$ cat src/rtl/factor_witness_search.sv
// Sequential factor-pair search: sweeps divisor candidates b = 2 .. 2^B_W-1 and
// divides the target with a bit-serial restoring divider, reporting the first exact pair.
module factor_witness_search #(
  parameter int A_W = 8,
  parameter int B_W = 5,
  parameter int N_W = A_W + B_W
) (
  input  logic           clk,
  input  logic           rst_n,
  input  logic           start_i,
  input  logic [N_W-1:0] target_i,
  output logic           busy_o,
  output logic           res_valid_o,
  input  logic           res_ready_i,
  output logic           found_o,
  output logic [A_W-1:0] a_o,
  output logic [B_W-1:0] b_o
);

  localparam int CNT_W = (N_W > 1) ? $clog2(N_W) : 1;

  typedef enum logic [2:0] {
    IDLE,
    LOAD,
    DIV,
    CHECK,
    DONE
  } state_t;

  state_t state, state_next;

  logic [N_W-1:0]   n_q;
  logic [N_W-1:0]   rem_q;
  logic [N_W-1:0]   quo_q;
  logic [B_W-1:0]   b_q;
  logic [CNT_W-1:0] cnt_q;
  logic             found_q;
  logic [A_W-1:0]   a_q;
  logic [B_W-1:0]   b_res_q;

  logic [N_W-1:0] rem_shift;
  logic [N_W-1:0] b_ext;
  logic           sub_ok;
  logic [N_W-1:0] rem_step;
  logic [N_W-1:0] quo_step;
  logic           quo_fits;
  logic           check_pass;
  logic           last_cand;

  // One restoring-division step; rem < b always holds, so rem_shift never overflows N_W bits.
  always_comb begin
    rem_shift = {rem_q[N_W-2:0], quo_q[N_W-1]};
    b_ext     = {{(N_W-B_W){1'b0}}, b_q};
    sub_ok    = (rem_shift >= b_ext);
    rem_step  = sub_ok ? (rem_shift - b_ext) : rem_shift;
    quo_step  = {quo_q[N_W-2:0], sub_ok};
  end

  // Overflowing quotients are rejected outright rather than truncated into a_o.
  always_comb begin
    quo_fits   = (quo_q[N_W-1:A_W] == '0);
    check_pass = (rem_q == '0) && quo_fits && (quo_q >= N_W'(2));
    last_cand  = &b_q;
  end

  always_ff @(posedge clk or negedge rst_n) begin
    if (!rst_n) begin
      state <= IDLE;
    end else begin
      state <= state_next;
    end
  end

  always_comb begin
    state_next = state;
    case (state)
      IDLE:    if (start_i) state_next = LOAD;
      LOAD:    state_next = DIV;
      DIV:     if (cnt_q == '0) state_next = CHECK;
      CHECK:   state_next = (check_pass || last_cand) ? DONE : LOAD;
      DONE:    if (res_ready_i) state_next = IDLE;
      default: state_next = IDLE;
    endcase
  end

  always_ff @(posedge clk or negedge rst_n) begin
    if (!rst_n) begin
      n_q     <= '0;
      rem_q   <= '0;
      quo_q   <= '0;
      b_q     <= '0;
      cnt_q   <= '0;
      found_q <= 1'b0;
      a_q     <= '0;
      b_res_q <= '0;
    end else begin
      case (state)
        IDLE: begin
          if (start_i) begin
            n_q     <= target_i;
            b_q     <= B_W'(2);
            found_q <= 1'b0;
            a_q     <= '0;
            b_res_q <= '0;
          end
        end
        LOAD: begin
          rem_q <= '0;
          quo_q <= n_q;
          cnt_q <= CNT_W'(N_W - 1);
        end
        DIV: begin
          rem_q <= rem_step;
          quo_q <= quo_step;
          cnt_q <= cnt_q - 1'b1;
        end
        CHECK: begin
          if (check_pass) begin
            found_q <= 1'b1;
            a_q     <= quo_q[A_W-1:0];
            b_res_q <= b_q;
          end else if (last_cand) begin
            found_q <= 1'b0;
            a_q     <= '0;
            b_res_q <= '0;
          end else begin
            b_q <= b_q + 1'b1;
          end
        end
        default: ;
      endcase
    end
  end

  always_comb begin
    busy_o      = (state == LOAD) || (state == DIV) || (state == CHECK);
    res_valid_o = (state == DONE);
    found_o     = found_q;
    a_o         = a_q;
    b_o         = b_res_q;
  end

endmodule

$ cat config.mk
export PLATFORM = asap7
export DESIGN_NAME = factor_witness_search
export DESIGN_NICKNAME = d
export VERILOG_FILES = /design/src/rtl/factor_witness_search.sv
export SDC_FILE = /design/constraint.sdc
export NUM_CORES = 1
export LEC_CHECK = 0
export ABC_AREA = 1
export BUFFER_PORTS_ARGS = -buffer_cell BUFx2_ASAP7_75t_R
export CORE_MARGIN = 1
export CORE_UTILIZATION = 40
export CORNER = TC
export DETAILED_ROUTE_END_ITERATION = 7
export PLACE_DENSITY = 0.63
export SKIP_CTS_REPAIR_TIMING = 1
export SYNTH_ARGS = -nofsm -noshare
export SYNTH_HDL_FRONTEND = slang
export SYNTH_SLANG_ARGS = --single-unit
$ cat constraint.sdc
# times in ps, capacitances in fF
create_clock -name clk -period 460 [get_ports clk]
set_input_delay 46 -clock clk [delete_from_list [all_inputs] [get_ports clk]]
set_output_delay 46 -clock clk [all_outputs]
set_load 5 [all_outputs]
==> results of run 1 <==
-- worst paths after layout --
check,end,cells after the start,slack (ps),startpoint
worst min-delay path,state[2],3,15,res_ready_i
worst max-delay path,a_o[2],6,124,state[2]
worst min register to register,b_o[2],1,56,b_o[2]
worst max register to register,a_o[2],6,124,state[2]
min in group asynchronous,rem_q[3],1,15,rst_n
max in group asynchronous,quo_q[3],2,320,rst_n
-- power groups by stage --
| stage | clock network, mW | registers (mW) | logic (mW) |
|---|---|---|---|
| final | 0.129 | 0.129 | 0.0116 |
| after global placement | 0 | 0.133 | 0.00973 |
| after CTS | 0.130 | 0.129 | 0.00978 |
| after detailed placement | 0 | 0.133 | 0.00977 |
| after global routing | 0.136 | 0.129 | 0.0127 |
| after floorplan | 0 | 0.133 | 0.00390 |
-- sequential cells by signal, summed over array words and instances (netlist names) --
name / flops
n_q: 13
quo_q: 13
rem_q: 13
a_o: 8
b_o: 5
b_q: 5
cnt_q: 4
state: 3
found_o: 1
-- worst reg2reg max path, delay by kind of cell (launching register included) --
kind	cells	stage delay, ps
flip-flops	1	78
AND/OR/NAND/NOR	2	76
buffers and inverters	2	64
AO/OA/AOI/OAI	2	93
-- stage by stage --
| stage | utilization | cell area (µm²) | total power [mW] |
|---|---|---|---|
| after floorplan | - | 56.56 | 0.1368 |
| after global placement | 0.4581 | 60.03 | 0.1426 |
| after detailed placement | 0.4581 | 60.03 | 0.1427 |
| after CTS | 0.4720 | 61.85 | 0.2691 |
| after global routing | 0.4792 | 62.80 | 0.2774 |
| final | 0.4792 | 62.80 | 0.2693 |
-- logic make-up (layout without fill, tap and decap cells) --
family                     after synthesis  in the layout  share of synthesized area
and+or+nand+nor                        110            110                     0.1964
AOI/OAI and AO/OA                      107            107                     0.2316
buffers and inverters                   74            120                    0.07920
DFF                                     65             65                     0.4584
xor gates and xnor gates                10             10                    0.02983
adders and majority gates                1              1                   0.003797
other                                    1             65                  0.0008137
-- routing by layer --
| metal | track usage | share of wire | vias to the layer above |
|---|---|---|---|
| M7 | 0 | 0 | - |
| M6 | 0 | 0 | 0 |
| M5 | 0.02710 | 0.028 | 0 |
| M4 | 0.01868 | 0.055 | 26 |
| M3 | 0.1263 | 0.48 | 141 |
| M2 | 0.1673 | 0.44 | 1939 |
| M1 | - | - | 1344 |
-- area by class of cell --
type                       count  area share
multi-input combinational    228      0.3952
sequential                    65      0.3924
timing repair buffer          48     0.05642
tie                           65     0.04528
inverter                      57     0.04272
tap                           84     0.03901
clock buffer                  14     0.02786
clock inverter                 1    0.001161
-- cell usage in the layout, fill, tap and decap left out, types with 4 or more instances in the layout --
| master | instances |
|---|---|
| XNOR2x2 | 4 |
| AO22x1 | 11 |
| OA21x2 | 11 |
| BUFx2 | 46 |
| OR2x2 | 4 |
| NAND2x1 | 31 |
| AO21x1 | 29 |
| AOI21x1 | 6 |
| DFFASRHQNx1 | 65 |
| NOR2x1 | 37 |
| INVx2 | 7 |
| XOR2x2 | 6 |
| OAI21x1 | 23 |
| AND3x1 | 8 |
| TIEHIx1 | 65 |
| BUFx4 | 9 |
| OAI22x1 | 23 |
| INVx3 | 4 |
| AND2x2 | 13 |
| INVx1 | 47 |
==> impl_metrics.json, run 1 <==
{
  "outcome": "finished clean",
  "cp.required_ps": 498,
  "max_freq_ghz": 2.975,
  "vdd_drop_max_uv": 1886,
  "diodes": 0,
  "crit_fanout": 28,
  "portBuffers": 32,
  "globalplace.congestion": 0.5055,
  "cpMaxStageDelayCell": "DFFASRHQNx1",
  "switchingPower_uw": 66.39,
  "wl_m3_um": 451,
  "wl_per_cell_um": 1.689,
  "cp_num_buf_inv": 2,
  "syn_area_um2": 53.76,
  "dp_hpwl_um": 699.2,
  "core_um2": 131.0,
  "m4_length_um": 52,
  "cts_tree": "built",
  "maxSlewViolCount": 0,
  "first_iter_violations": 105,
  "syn_inst": 368,
  "fp.dieW_um": 13.59,
  "grt_usage": 0.06871,
  "path_clk_slew_ps": 21,
  "finalSetupTns_ps": 0,
  "setup_slack_ps": 123.9,
  "path_delay_family": "compound AO/OA/AOI/OAI gates",
  "htree_num_levels": 3,
  "die_area_um2": 184.7,
  "max_slew_margin": 0.3828,
  "grt_overflow": 0,
  "die_h_um": 13.59,
  "power_frac_clock": 0.478,
  "setup_viol": 0,
  "grt_max_degree": 45,
  "synth_top_cell_area_share": 0.4584,
  "internal_power_uw": 202.8,
  "ctsRootBufferMaster": "BUFx4",
  "wl_m2_um": 417,
  "drtPass1Iterations": 3,
  "slowest_delay_ps": 78,
  "synth.most_common_cell": "DFFASRHQNx1",
  "yosys_register_bits": 65,
  "cts_buffers": 9,
  "grt_pass1_vias": 3229,
  "yosysTopAreaCell": "DFFASRHQNx1",
  "end_kind": "flop",
  "ant_nets": 0,
  "power.density_nw_per_um2": 4288,
  "ys.flop_type": "DFFASRHQNx1",
  "cts.sinks": 65,
  "fin_crit_ps": 336.1,
  "dp_slack_ps": 125.3,
  "hold_slack_ps": 14.73,
  "cap_violations": 0,
  "synth_area_leaders": "DFFASRHQNx1 46%, OAI22x1 6.2%, NOR2x1 6.0%",
  "initial_core_util": 0.4102,
  "clock_path_buffers": 2,
  "min_period_over_period": 0.7307,
  "rsz0062_at_grt": "false",
  "synthDistinctLibCells": 35,
  "ios": 33,
  "multi_input_area_um2": 24.82,
  "via_count": 3450,
  "synth_warnings": 1,
  "drive_above_1_share": 0.2490,
  "layout.nets": 492,
  "syn_to_final_growth_pct": 16.82,
  "finalWirelength_um": 949,
  "post-place-cells": 534,
  "min_path_type": "in -> reg",
  "switching_share": 0.2465,
  "cp.arrival_ps": 375,
  "yosysSeqAreaShare": 0.4584,
  "viasPerCell": 6.139,
  "p_seq_frac": 0.479,
  "start_kind": "flop",
  "yosys-top-cells-count": "65 x DFFASRHQNx1, 47 x INVx1, 37 x NOR2x1, 31 x NAND2x1, 29 x AO21x1",
  "tightest_slew_ps": 197.5,
  "finalHoldViolCount": 0,
  "fin_skew_ps": 3.940,
  "insertion_delay_ps": 63,
  "regArea_um2": 24.64,
  "ys_async_sr_fraction": 1.000,
  "crit_type": "reg -> reg",
  "combPwrFrac": 0.043,
  "avgSynthCellArea_um2": 0.1461,
  "grt_pass1_wl_mm": 1.583,
  "p_leak_nw": 55.55,
  "path_cells": "INVx1 > NOR2x1 > AND2x2 > INVx2 > OAI21x1 > OAI22x1",
  "layout.cells.non_filler": 562,
  "route.detailed.drc": 0,
  "fillers": 690,
  "rows": 42
}
Power figures use the tool's default switching activity.
==> inputs of run 2 (changes only) <==
--- a/config.mk
+++ b/config.mk
@@ -5,7 +5,7 @@
 export SDC_FILE = /design/constraint.sdc
 export NUM_CORES = 1
 export LEC_CHECK = 0
-export ABC_AREA = 1
+export ABC_AREA = 0
 export BUFFER_PORTS_ARGS = -buffer_cell BUFx2_ASAP7_75t_R
 export CORE_MARGIN = 1
 export CORE_UTILIZATION = 40
==> constraint.sdc (replaced) <==
# times in ps, capacitances in fF
create_clock -name clk -period 350 [get_ports clk]
set_input_delay 35 -clock clk [delete_from_list [all_inputs] [get_ports clk]]
set_output_delay 35 -clock clk [all_outputs]
set_load 5 [all_outputs]
==> impl_metrics.json, run 2 <==
{
  "outcome": "finished clean",
  "avgSynthCellArea_um2": 0.1484,
  "clock_path_buffers": 2,
  "grt_usage": 0.06690,
  "synth_top_cell_area_share": 0.4731,
  "die_h_um": 13.41,
  "finalSetupTns_ps": 0,
  "end_kind": "flop",
  "globalRoutem3Util": 0.1290,
  "fin_area_um2": 61.99,
  "startpoint": "b_q[0]",
  "reg2reg_slack_ps": 13,
  "finalHoldViolCount": 0,
  "reg2regPathDepth": 9,
  "grt_max_degree": 35,
  "wl_per_cell_um": 1.677,
  "ios": 33,
  "p_leak_nw": 39.83,
  "rr_startpoint": "b_q[0]",
  "syn_inst": 351,
  "regArea_um2": 24.64,
  "syn_to_final_growth_pct": 19.04,
  "crit_fanout": 4,
  "globalplace.congestion": 0.5418,
  "insertion_delay_ps": 63,
  "max_slew_margin": 0.5048,
  "grt_pass1_wl_mm": 1.541,
  "rows": 41,
  "cap_violations": 0,
  "route.detailed.drc": 0,
  "cp_num_buf_inv": 1,
  "cp.required_ps": 396,
  "drive_above_1_share": 0.2818,
  "cpMaxStageDelayCell": "DFFASRHQNx1",
  "yosys_register_bits": 65,
  "dp_slack_ps": 17.82,
  "slowest_delay_ps": 67,
  "min_period_over_period": 0.9632,
  "cts.sinks": 65,
  "r2r-end": "rem_q[4]",
  "synth_area_leaders": "DFFASRHQNx1 47%, AO21x1 6.0%, OAI22x1 5.0%",
  "initial_core_util": 0.4149,
  "totalPowerFinal_mw": 1.278,
  "path_cells": "INVx2 > NAND2x1 > FAx1 > NOR2x1 > AO221x1 > AO21x1 > OA211x2 > XNOR2x2 > AO22x2",
  "die_area_um2": 179.8,
  "cts_buffers": 9,
  "fillers": 637,
  "use_m4": 0.01962,
  "path_delay_family": "compound AO/OA/AOI/OAI gates",
  "ys_async_sr_fraction": 1.000,
  "setup_viol": 0,
  "vdd_drop_max_uv": 6005,
  "min_path_type": "in -> reg",
  "finalWirelength_um": 929,
  "yosys-top-cells-count": "65 x DFFASRHQNx1, 48 x INVx1, 36 x AO21x1, 29 x NAND2x1, 19 x NOR2x1",
  "fp.dieW_um": 13.41,
  "endpoint": "rem_q[4]",
  "power.density_nw_per_um2": 20620,
  "grt_overflow": 0,
  "ant_nets": 0,
  "top_regs": "n_q x13, quo_q x13, rem_q x13",
  "setup_slack_ps": 12.88,
  "yosysSeqAreaShare": 0.4731,
  "synthDistinctLibCells": 41,
  "grt_util_m2": 0.1572,
  "via_count": 3497,
  "max_freq_ghz": 2.966,
  "yosysTopAreaCell": "DFFASRHQNx1",
  "synth.most_common_cell": "DFFASRHQNx1",
  "cts_tree": "built",
  "diodes": 0,
  "fin_crit_ps": 337.1,
  "crit_type": "reg -> reg",
  "multi_input_area_um2": 23.05,
  "core_um2": 125.5,
  "synth_warnings": 1,
  "htree_num_levels": 3,
  "drtPass1Iterations": 3,
  "grt_pass1_vias": 3185,
  "placed_area_um2": 59.15,
  "dp_hpwl_um": 678.4,
  "start_kind": "flop",
  "maxSlewViolCount": 0,
  "path_clk_slew_ps": 23,
  "top_usage_layer": "M2",
  "tightest_slew_ps": 158.5,
  "viasPerCell": 6.312,
  "fin_skew_ps": 4.456,
  "syn_area_um2": 52.08,
  "cp.arrival_ps": 383,
  "portBuffers": 32,
  "ctsRootBufferMaster": "BUFx4",
  "rsz0062_at_grt": "false",
  "layout.nets": 485,
  "mostFrequentLayoutCells": "65 x DFFASRHQNx1, 65 x TIEHIx1, 47 x INVx1, 47 x BUFx2, 36 x AO21x1",
  "fin_util": 0.4938,
  "first_iter_violations": 102,
  "ys.flop_type": "DFFASRHQNx1",
  "cp.depth": 9
}
[run 2: changes by cell type after synthesis, moves of 9 or more]
cell	previous run	this run
OAI21x1	23	4
NOR2x1	37	19
OA211x2	0	16
OR3x1	3	18
AO22x1	11	0
AND2x2	13	4
[run 2: routing by layer]
layer	part of all wire	routed length, µm	vias to the layer above
M5	0.030	28	0
M6	0	0	0
M2	0.38	356	1923
M1	-	-	1356
M4	0.097	90	29
M7	0	0	-
M3	0.49	453	189
[run 2: cells by family after synthesis]
kind of cell,after synthesis,share of synthesized area
buffers and inverters,72,0.08343
and+or+nand+nor,99,0.1744
xor gates and xnor gates,14,0.04423
DFF,65,0.4731
adders and majority gates,1,0.003919
AOI/OAI and AO/OA,99,0.2200
other,1,0.0008399
[run 2: stage by stage]
stage / hold WS (ps) / cells
finish: 6.776 / 554
global route: 2.687 / 554
CTS: -12.44 / 539
detailed placement: 57.87 / 523
global placement: 57.46 / 523
floorplan: 13.84 / 415
[run 2: report_power, final]
group          leakage [nW]  internal (mW)  switching, mW  total, mW
sequential             10.5          0.308         0.0842      0.392
combinational          27.2          0.361          0.364      0.726
clock                  2.16         0.0749         0.0857      0.161
[run 2: layout make-up]
cell class | instances | area share
Sequential cell | 65 | 0.3975
Timing Repair Buffer | 64 | 0.08302
Inverter | 49 | 0.03504
Clock inverter | 5 | 0.007291
Tap cell | 82 | 0.03857
Multi-Input combinational cell | 213 | 0.3718
Clock buffer | 11 | 0.02093
Tie cell | 65 | 0.04586
[run 2: worst min-delay path by stage]
stage	cells past startpoint	end	start
after global routing	3	n_q[6]	target_i[6]
final	3	n_q[7]	target_i[7]
after floorplan	0	a_o[0]	rst_n
after CTS	2	n_q[7]	target_i[7]
after global placement	1	a_o[0]	a_o[0]
after detailed placement	1	a_o[7]	a_o[7]
[run 2: worst register-to-register path: stages, from the launching register on]
cell and delay [ps]:
DFFASRHQNx1 67, INVx2 14, NAND2x1 14, FAx1 44
NOR2x1 23, AO221x1 37, AO21x1 32, OA211x2 40
XNOR2x2 29, AO22x2 21
